$ cat src/rtl/multdiv_sequencer.sv
// Sequencer between execute and the shared multiply/divide unit.
// Issues one start pulse per op, stalls upstream, hands the result to writeback.
module multdiv_sequencer #(
    parameter int WIDTH   = 32,
    parameter int TAG_W   = 5,
    parameter int MIN_LAT = 2,
    parameter int TIMEOUT = 40
) (
    input  logic             clock,
    input  logic             reset_n,
    input  logic             op_valid,
    input  logic             op_is_mult,
    input  logic             op_is_div,
    input  logic [WIDTH-1:0] op_a,
    input  logic [WIDTH-1:0] op_b,
    input  logic [TAG_W-1:0] op_tag,
    input  logic             flush,
    output logic             md_ctrl_MULT,
    output logic             md_ctrl_DIV,
    output logic [WIDTH-1:0] md_operandA,
    output logic [WIDTH-1:0] md_operandB,
    input  logic [WIDTH-1:0] md_result,
    input  logic             md_exception,
    input  logic             md_resultRDY,
    output logic             stall,
    output logic             wb_valid,
    input  logic             wb_ready,
    output logic [WIDTH-1:0] wb_data,
    output logic [TAG_W-1:0] wb_tag,
    output logic             wb_exception
);

    localparam int CW = $clog2(TIMEOUT + 1);
    localparam logic [CW-1:0] MIN_C = CW'(MIN_LAT);
    localparam logic [CW-1:0] TO_C  = CW'(TIMEOUT);

    typedef enum logic [1:0] {
        IDLE,
        START,
        BUSY,
        DONE
    } state_t;

    state_t state_q, state_nxt;

    logic             mult_q;
    logic [WIDTH-1:0] a_q;
    logic [WIDTH-1:0] b_q;
    logic [TAG_W-1:0] tag_q;
    logic [WIDTH-1:0] data_q;
    logic             exc_q;
    logic [CW-1:0]    cnt_q, cnt_nxt;

    logic legal, accept, rdy_ok, timed_out, busy_live;

    assign legal     = op_valid & (op_is_mult ^ op_is_div);
    assign accept    = legal & ((state_q == IDLE) |
                                ((state_q == DONE) & wb_ready));
    // RDY seen too early may still be left over from the previous op
    assign rdy_ok    = md_resultRDY & (cnt_q >= MIN_C);
    assign timed_out = (cnt_q == TO_C);
    assign busy_live = (state_q == BUSY) & ~flush;

    always_comb begin
        state_nxt = state_q;
        cnt_nxt   = '0;
        unique case (state_q)
            IDLE: begin
                if (accept) state_nxt = START;
            end
            START: begin
                state_nxt = flush ? IDLE : BUSY;
            end
            BUSY: begin
                if (flush) begin
                    state_nxt = IDLE;
                end else begin
                    cnt_nxt = timed_out ? cnt_q : cnt_q + CW'(1);
                    if (rdy_ok || timed_out) state_nxt = DONE;
                end
            end
            DONE: begin
                if (wb_ready) state_nxt = legal ? START : IDLE;
            end
            default: state_nxt = IDLE;
        endcase
    end

    always_ff @(posedge clock or negedge reset_n) begin
        if (!reset_n) begin
            state_q <= IDLE;
            cnt_q   <= '0;
            mult_q  <= 1'b0;
            a_q     <= '0;
            b_q     <= '0;
            tag_q   <= '0;
            data_q  <= '0;
            exc_q   <= 1'b0;
        end else begin
            state_q <= state_nxt;
            cnt_q   <= cnt_nxt;
            if (accept) begin
                mult_q <= op_is_mult;
                a_q    <= op_a;
                b_q    <= op_b;
                tag_q  <= op_tag;
            end
            if (busy_live) begin
                if (rdy_ok) begin
                    data_q <= md_result;
                    exc_q  <= md_exception;
                end else if (timed_out) begin
                    data_q <= '0;
                    exc_q  <= 1'b1;
                end
            end
        end
    end

    assign md_ctrl_MULT = (state_q == START) & mult_q;
    assign md_ctrl_DIV  = (state_q == START) & ~mult_q;
    assign md_operandA  = a_q;
    assign md_operandB  = b_q;

    assign stall = (state_q == START) | (state_q == BUSY) |
                   ((state_q == DONE) & ~wb_ready);

    assign wb_valid     = (state_q == DONE);
    assign wb_data      = data_q;
    assign wb_tag       = tag_q;
    assign wb_exception = exc_q;

endmodule

$ cat config.mk
export PLATFORM = ihp-sg13g2
export DESIGN_NAME = multdiv_sequencer
export DESIGN_NICKNAME = d
export VERILOG_FILES = /design/src/rtl/multdiv_sequencer.sv
export SDC_FILE = /design/constraint.sdc
export NUM_CORES = 1
export LEC_CHECK = 0
export ABC_AREA = 1
export BUFFER_PORTS_ARGS = -buffer_cell sg13g2_buf_2
export CAP_MARGIN = 20
export CORE_MARGIN = 35
export CORE_UTILIZATION = 45
export DETAILED_ROUTE_END_ITERATION = 12
export PLACE_DENSITY = 0.76
export SYNTH_ARGS = -nofsm -noshare
export SYNTH_HDL_FRONTEND = slang
export SYNTH_SLANG_ARGS = --single-unit
$ cat constraint.sdc
create_clock -name clock -period 1.9 [get_ports clock]
set_clock_uncertainty 0.2 [all_clocks]
set_input_delay 0.285 -clock clock [delete_from_list [all_inputs] [get_ports clock]]
set_output_delay 0.285 -clock clock [all_outputs]
set_load 0.005 [all_outputs]
==> flow_metrics.tcl, run 1 <==
set metrics [dict create \
    synth.top_cells.by_count "119 x nand2_1, 111 x dfrbpq_1, 80 x inv_1" \
    r2r_slack_ns 0.31 \
    power.density_nw_per_um2 613 \
    path_clk_slew_ns 0.03 \
    final-seq-area_um2 5440 \
    worst-path-max-fanout 8 \
    antenna_found_initial 0 \
    start_util 0.462 \
    crit_slowest_cell "dlygate4sd3_1" \
    vias 4787 \
    clockBufferDepth 2 \
    crit_start "op_is_mult" \
    placed_area_um2 10800 \
    diodes 0 \
    netlist_instances 505 \
    drt-metal2-wl_um 14300 \
    die_x_um 210 \
    area_delta_synth_final_pct 50.4 \
    gp_congestion 0.608 \
    fmax_mhz 593 \
    max_stage_delay_ns 0.36 \
    core_area_um2 19000 \
    tightestPinTransition_ns 0.240 \
    synth.largest_area_cell "dfrbpq_1" \
    fp.dieArea_um2 44000 \
    rsz0062_at_grt "false" \
    p_sw_frac 0.228 \
    multi_input_area_um2 2550 \
    critPathRequiredTime_ns 1.85 \
    vdd_drop_max_mv 16.2 \
    io_pins 216 \
    ys_warn_count 1 \
    setup_tns_ns 0 \
    crit_top_cell "buf_1" \
    p_comb_frac 0.212 \
    first_iter_violations 268 \
    endpoint_kind "register" \
    routed_wl_um 27600 \
    grt_pass1_vias 4806 \
    max_cap_viol_count 0 \
    wire_per_inst_um 31.6 \
    dpl.hpwl_um 20000 \
    port_buffers 215 \
    hold_path.class "in2async" \
    tap_cells 0 \
    timing.rr.end "md_operandB[22]" \
    htree_num_levels 4 \
    stdcell_area_um2 13200 \
    drc 0 \
    r2r_start "state_q[1]" \
    p_sw_uw 1850 \
    syn_nets 615 \
    rows 36 \
    finalCritPeriodShare 0.888 \
    ys_ff_latch 111 \
    internal_power_uw 6260 \
    ys_top_cells_by_area "dfrbpq_1 62%, nand2_1 9.8%, nand2_2 7.9%" \
    crit_arrival_ns 1.64 \
    drtPass1Iterations 5 \
    period_minus_slack_ns 1.69 \
    critPathKind "in2reg" \
    layout-drive-gt1-share 0.352 \
    fin_nets 985 \
    yosysUniqueCellTypes 20 \
    wl_metal4_um 1010 \
    grt_max_degree 17 \
    cts_root_buf "buf_8" \
    drv_fanout 1 \
    wl_metal3_um 12300 \
    pwr-share-clk 0.236 \
    worst-r2r-cell-count 9 \
    critPathLaunchType "primary input" \
    yosysTopAreaCellShare 0.619 \
    seqPwrFrac 0.553 \
    finalSetupViolCount 0 \
    clk_latency_ns 0.29 \
    drv_slew 0 \
    drtAntennaViolNets 0 \
    grt_overflow 0 \
    yosysMostFrequentCell "nand2_1" \
    cts_tree "done" \
    finalHoldViolCount 0 \
    final.fill_count 791 \
    grt_pass1_wl_um 39400 \
    seq_area_frac_synth 0.619 \
    clock-sinks 111 \
    synth_area_um2 8790 \
    synth.avg_cell_area_um2 17.4 \
    path_cells "dlygate4sd3_1 -> buf_2 -> nand2_1 -> nand2_1 -> nor2_2 -> nand2_2 -> buf_1 -> buf_1 -> buf_1 -> o21ai_1" \
    cp-endpoint "md_operandB[31]" \
    grt_use_total 0.0812 \
    outcome "finished with violations" \
    relSlewSlack 0.904 \
    synth_flop_cell "dfrbpq_1" \
    p_leak_uw 0.498 \
    dieHeight_um 210 \
    cts_buffers 17 \
    post-cts-setup-buffer-count 0 \
    failed_checks "fanout limit" \
    vias_per_cell 5.48 \
]
==> state kept, by name, indices dropped and copies added, names as in the netlist <==
signal        flops
mult_q            1
cnt_q             6
wb_data          32
wb_tag            5
md_operandA      32
state_q           2
wb_exception      1
md_operandB      32
==> power groups by stage <==
stage          registers (uW)  logic, uW  clock network (uW)
3_5_place_dp             4470       1550                   0
3_3_place_gp             4460       1490                   0
2_1_floorplan            4430        653                   0
6_report                 4480       1720                1910
4_1_cts                  4450       1680                1930
5_1_grt                  4530       1900                2010
==> cells in the final DEF, fill, tap and decap left out, types with 6 or more instances in the layout <==
cell,synthesis,layout
buf_2,6,218
nand2_1,119,119
dfrbpq_1,111,111
dlygate4sd3_1,0,102
inv_1,80,81
o21ai_1,71,71
nand2_2,64,64
buf_1,1,54
buf_16,1,16
nor2_1,8,8
nor2_2,7,7
nor3_1,6,6
==> kinds of logic (layout without fill, tap and decap cells) <==
| logic type | after synthesis | after routing | synth area share |
|---|---|---|---|
| and+or+nand+nor | 214 | 214 | 0.210 |
| DFF | 111 | 111 | 0.619 |
| buffers and inverters | 104 | 473 | 0.0915 |
| AOI/OAI and AO/OA | 74 | 74 | 0.0764 |
| xor gates and xnor gates | 2 | 2 | 0.00330 |
==> area by class of cell <==
class                      instances  share of cell area
sequential                       111               0.411
clock buffer                      17              0.0567
timing repair buffer             374               0.305
clock inverter                     1            0.000412
multi-input combinational        290               0.193
inverter                          81              0.0335
==> worst min-delay path by stage <==
stage / endpoint / slack (ns) / cells past startpoint
CTS: md_operandB[21] / 0.02 / 1
global placement: wb_data[30] / 0.08 / 2
finish: md_operandB[21] / 0.03 / 1
global route: md_operandB[26] / 0.02 / 1
detailed placement: wb_data[19] / 0.08 / 2
floorplan: cnt_q[0] / 0.06 / 1
==> worst max-delay path: cells and delay by family <==
kind            cells  cell delay, ns
buf+inv             5            0.91
simple gates        4            0.30
compound gates      1            0.14
==> through the flow <==
step           cells  power (uW)  setup slack (ns)  hold WS [ns]  utilization
6_report         874        8110             0.213        0.0261        0.695
5_1_grt          874        8430             0.162        0.0156        0.695
4_1_cts          874        8060             0.279        0.0176        0.695
3_5_place_dp     754        6020             0.342        0.0792        0.568
3_3_place_gp     753        5950             0.431        0.0769        0.568
2_1_floorplan    505        5080             0.723        0.0628            -
==> repair_timing <==
| item | in CTS | in global routing |
|---|---|---|
| gates resized for setup | 0 | 0 |
| hold buffers | 102 | 0 |
| hold endpoints to repair | 102 | 0 |
==> routing by layer <==
metal	global-route usage	share of wire	up-vias
Metal3	0.130	0.45	157
Metal2	0.199	0.52	2258
Metal1	-	-	2370
Metal4	0.00350	0.036	2
Metal5	0	0.00011	-
No activity file was read; power rests on OpenSTA's default activity.
==> inputs of run 2 (changes only) <==
--- a/config.mk
+++ b/config.mk
@@ -10,6 +10,7 @@
 export CAP_MARGIN = 20
 export CORE_MARGIN = 35
 export CORE_UTILIZATION = 45
+export CTS_BUF_LIST = sg13g2_buf_4 sg13g2_buf_8
 export DETAILED_ROUTE_END_ITERATION = 12
 export PLACE_DENSITY = 0.76
 export SYNTH_ARGS = -nofsm -noshare
==> run 2 against run 1 <==
  * The flow still finishes with violations (fanout limit)
  * Clock power decreased by 38%
  * Count of clock-buffer cells in the layout is the same
  * Power fell by 12%
  * Cell count down 12%
  * Die area unchanged
  * Largest cell class unchanged
==> flow_metrics.tcl, run 2 (synthesized netlist as in run 1, its figures left out) <==
set metrics [dict create \
    cts_tree "done" \
    grt_pass1_wl_um 32500 \
    diodes 0 \
    cts.repair.resized 0 \
    grt_overflow 0 \
    drtPass1Iterations 4 \
    tap_cells 0 \
    gp_congestion 0.608 \
    critPathRequiredTime_ns 1.80 \
    vias_per_cell 5.16 \
    failed_checks "fanout limit" \
    path_clk_slew_ns 0.03 \
    clk_latency_ns 0.23 \
    layout_commonest_cell "buf_2" \
    drc 0 \
    drtAntennaViolNets 0 \
    first_iter_violations 158 \
    rsz0062_at_grt "false" \
    max_cap_viol_count 0 \
    layout_common_cells "218 x buf_2, 119 x nand2_1, 111 x dfrbpq_1, 81 x inv_1, 71 x o21ai_1" \
    final-seq-area_um2 5440 \
    fp.dieArea_um2 44000 \
    path_cells "nand2_2 -> nor2_2 -> nor2_2 -> nand2_2 -> buf_1 -> buf_1 -> buf_1 -> nand2_1 -> o21ai_1" \
    holdWs_ns 0.0237 \
    fin_nets 883 \
    final.fill_count 998 \
    power.density_nw_per_um2 637 \
    cts_root_buf "buf_8" \
    clockBufferDepth 2 \
    place_ws_ns 0.342 \
    rows 36 \
    p_leak_uw 0.565 \
    critPathLaunchType "register" \
    grt_max_degree 17 \
    relSlewSlack 0.906 \
    htree_num_levels 4 \
    critPathKind "reg2reg" \
    setup_ws_ns 0.368 \
    vdd_drop_max_mv 10.6 \
    io_pins 216 \
    routed_wl_um 22900 \
    finalHoldViolCount 0 \
    dieHeight_um 210 \
    hold_path.class "in2reg" \
    dpl.hpwl_um 20000 \
    antenna_found_initial 0 \
    outcome "finished with violations" \
    wire_per_inst_um 29.6 \
    crit_top_cell "buf_1" \
    crit_slowest_cell "dfrbpq_1" \
    area_delta_synth_final_pct 27.5 \
    start_util 0.462 \
    core_area_um2 19000 \
    tightestPinTransition_ns 0.235 \
    utilization 0.589 \
    setup_tns_ns 0 \
    finalCritPeriodShare 0.806 \
    endpoint_kind "register" \
    worst-path-max-fanout 8 \
    grt_use_total 0.0673 \
    crit_arrival_ns 1.43 \
    max_stage_delay_ns 0.26 \
    drv_fanout 1 \
    post-cts-setup-buffer-count 0 \
    drv_slew 0 \
    grt_pass1_vias 4177 \
    clock-sinks 111 \
    layout-drive-gt1-share 0.399 \
    fmax_mhz 653 \
    postCtsHoldBufs 0 \
    cts_buffers 17 \
    multi_input_area_um2 2550 \
    die_x_um 210 \
    period_minus_slack_ns 1.53 \
    vias 3984 \
    finalSetupViolCount 0 \
    fin_total_pwr_uw 7140 \
    port_buffers 215 \
]
-- run 2: cell types whose count changed in the layout (fill, tap and decap cells not counted), sizes merged --
cell         previous run  this run
dlygate4sd3           102         0
-- run 2: through the flow --
step                      std cells  instance area [um2]
final                           772                11200
after floorplan                 505                 8790
after global routing            772                11200
after global placement          753                10800
after detailed placement        754                10800
after CTS                       772                11200
-- run 2: final cells by class --
type / instances / area share
clock inverters: 1 / 0.000486
multi-input cells: 290 / 0.227
clock buffers: 17 / 0.0358
flip-flops and latches: 111 / 0.485
repair buffers: 272 / 0.212
inverters: 81 / 0.0395
-- run 2: final timing paths --
kind | from | endpoint | slack [ns] | cells past startpoint
min reg2reg | wb_data[20] | wb_data[20] | 0.09 | 2
min | op_tag[0] | wb_tag[0] | 0.02 | 3
min in group asynchronous | reset_n | md_operandB[21] | 0.09 | 1
max | state_q[1] | md_operandB[27] | 0.37 | 9
max in group asynchronous | reset_n | wb_tag[3] | 0.87 | 4
max reg2reg | state_q[1] | md_operandB[27] | 0.37 | 9
-- run 2: power breakdown --
group	internal, uW	total, uW	switching (uW)
registers	4170	4450	271
logic	708	1510	804
clock network	654	1180	526
total	5540	7140	1600
-- run 2: per-layer routing --
metal	part of all wire	up-vias	routed length (um)	track usage
Metal1	-	2159	-	-
Metal2	0.49	1792	11200	0.149
Metal3	0.50	33	11500	0.121
Metal4	0.0061	0	139	0.000778
Metal5	0	-	0	0
-- run 2: worst max-delay path: cells and delay by family, from the launching register on --
| kind | cells | cell delay, ns |
|---|---|---|
| AND/OR/NAND/NOR | 5 | 0.40 |
| buffers and inverters | 3 | 0.49 |
| AO/OA/AOI/OAI | 1 | 0.05 |
| flip-flops | 1 | 0.26 |
==> inputs of run 3 (changes only) <==
--- a/config.mk
+++ b/config.mk
@@ -12,7 +12,7 @@
 export CORE_UTILIZATION = 45
 export CTS_BUF_LIST = sg13g2_buf_4 sg13g2_buf_8
 export DETAILED_ROUTE_END_ITERATION = 12
-export PLACE_DENSITY = 0.76
+export PLACE_DENSITY = 0.79
 export SYNTH_ARGS = -nofsm -noshare
 export SYNTH_HDL_FRONTEND = slang
 export SYNTH_SLANG_ARGS = --single-unit
==> constraint.sdc (replaced) <==
create_clock -name clock -period 1.4 [get_ports clock]
set_clock_uncertainty 0.2 [all_clocks]
set_input_delay 0.21 -clock clock [delete_from_list [all_inputs] [get_ports clock]]
set_output_delay 0.21 -clock clock [all_outputs]
set_load 0.005 [all_outputs]
==> run 3 against run 2 <==
  * The run still ends with fanout limit unresolved
  * Clock power up 36%
  * Routed wire length rose by 20%
  * Core utilization is 9.7 points higher
  * Largest cell class unchanged
  * Highest routed layer unchanged
==> flow_metrics.tcl, run 3 (synthesized netlist as in run 1, its figures left out) <==
set metrics [dict create \
    area_delta_synth_final_pct 48.4 \
    port_buffers 215 \
    period_minus_slack_ns 1.32 \
    setup_tns_ns 0 \
    timing.rr.end "state_q[0]" \
    fin_nets 988 \
    whs_endpoint "wb_exception" \
    endpoint_kind "register" \
    fin_total_pwr_uw 10000 \
    vias_per_cell 5.45 \
    relSlewSlack 0.912 \
    clk_latency_ns 0.23 \
    routed_wl_um 27400 \
    dpl.hpwl_um 20000 \
    htree_num_levels 4 \
    outcome "finished with violations" \
    grt_pass1_wl_um 39100 \
    fmax_mhz 756 \
    core_area_um2 19000 \
    layout_common_cells "230 x buf_2, 119 x nand2_1, 109 x dfrbpq_1, 105 x dlygate4sd3_1, 81 x inv_1" \
    antenna_found_initial 0 \
    wire_per_inst_um 31.2 \
    clock-sinks 111 \
    finalCritPeriodShare 0.945 \
    path_clk_slew_ns 0.03 \
    drtPass1Iterations 4 \
    p_leak_uw 0.505 \
    critPathKind "reg2reg" \
    r2r_start "state_q[0]" \
    drv_slew 0 \
    worst-path-max-fanout 5 \
    power.density_nw_per_um2 771 \
    hp-start "md_resultRDY" \
    clockBufferDepth 2 \
    drv_fanout 1 \
    dieHeight_um 210 \
    cts_tree "done" \
    grt_overflow 0 \
    grt_pass1_vias 4884 \
    tap_cells 0 \
    layout_commonest_cell "buf_2" \
    hold_path.class "in2reg" \
    fp.dieArea_um2 44000 \
    drc 0 \
    layout-drive-gt1-share 0.376 \
    die_x_um 210 \
    rows 36 \
    setup_ws_ns 0.0770 \
    first_iter_violations 336 \
    holdWs_ns 0.0435 \
    drtAntennaViolNets 0 \
    critPathLaunchType "register" \
    critPathRequiredTime_ns 1.31 \
    cts_root_buf "buf_8" \
    cts_buffers 17 \
    utilization 0.686 \
    place_ws_ns 0.0436 \
    hold_depth 4 \
    crit_arrival_ns 1.24 \
    diodes 0 \
    failed_checks "fanout limit" \
    finalHoldViolCount 0 \
    tightestPinTransition_ns 0.221 \
    finalSetupViolCount 0 \
    worst-r2r-cell-count 7 \
    start_util 0.462 \
    r2r_slack_ns 0.08 \
    max_cap_viol_count 0 \
    gp_congestion 0.620 \
    vdd_drop_max_mv 13.3 \
    vias 4778 \
    grt_use_total 0.0803 \
    io_pins 216 \
    grt_max_degree 17 \
]
## run 3: layout make-up
type	instances	area [um2]
fill	826	5970
sequential	111	5440
inverter	81	443
multi-input combinational	290	2550
clock inverter	1	5.44
timing repair buffer	377	4200
clock buffer	17	401
## run 3: how the worst max path moves through the flow
stage | startpoint | to | cells after the start
2_1_floorplan | state_q[1] | md_operandA[10] | 8
3_3_place_gp | state_q[1] | md_operandA[15] | 8
3_5_place_dp | state_q[1] | md_operandA[15] | 8
4_1_cts | state_q[1] | md_operandA[16] | 7
5_1_grt | state_q[0] | state_q[0] | 7
6_report | state_q[0] | state_q[0] | 7
## run 3: metrics by stage
step | area (um2) | cells
floorplan | 8790 | 505
global placement | 10900 | 752
detailed placement | 10900 | 752
CTS | 13000 | 875
global route | 13000 | 877
finish | 13000 | 877
## run 3: power breakdown
| part | switching [uW] | internal [uW] | total, uW |
|---|---|---|---|
| registers | 372 | 5670 | 6040 |
| logic | 1230 | 1160 | 2390 |
| clock network | 726 | 888 | 1610 |
| total | 2330 | 7720 | 10000 |
## run 3: metal layers
layer	part of all wire	up-vias	wire [um]	track usage
Metal3	0.46	151	12600	0.130
Metal5	0	-	0	0
Metal4	0.034	0	920	0.00126
Metal2	0.51	2261	13900	0.197
Metal1	-	2366	-	-
## run 3: worst max-delay path, stage by stage, from the launching register on
cell	delay (ns)
dfrbpq_2	0.21
nand2_2	0.05
nor2_2	0.05
dlygate4sd3_1	0.38
inv_1	0.05
nor2b_1	0.12
nand3_1	0.10
nand2_1	0.06
## run 3: repair_timing
action / CTS / global route
hold buffers: 105 / 0
setup endpoints to repair: 0 / 43
endpoints found under the hold margin: 104 / 0
setup buffers: 0 / 2
resized for setup: 0 / 6
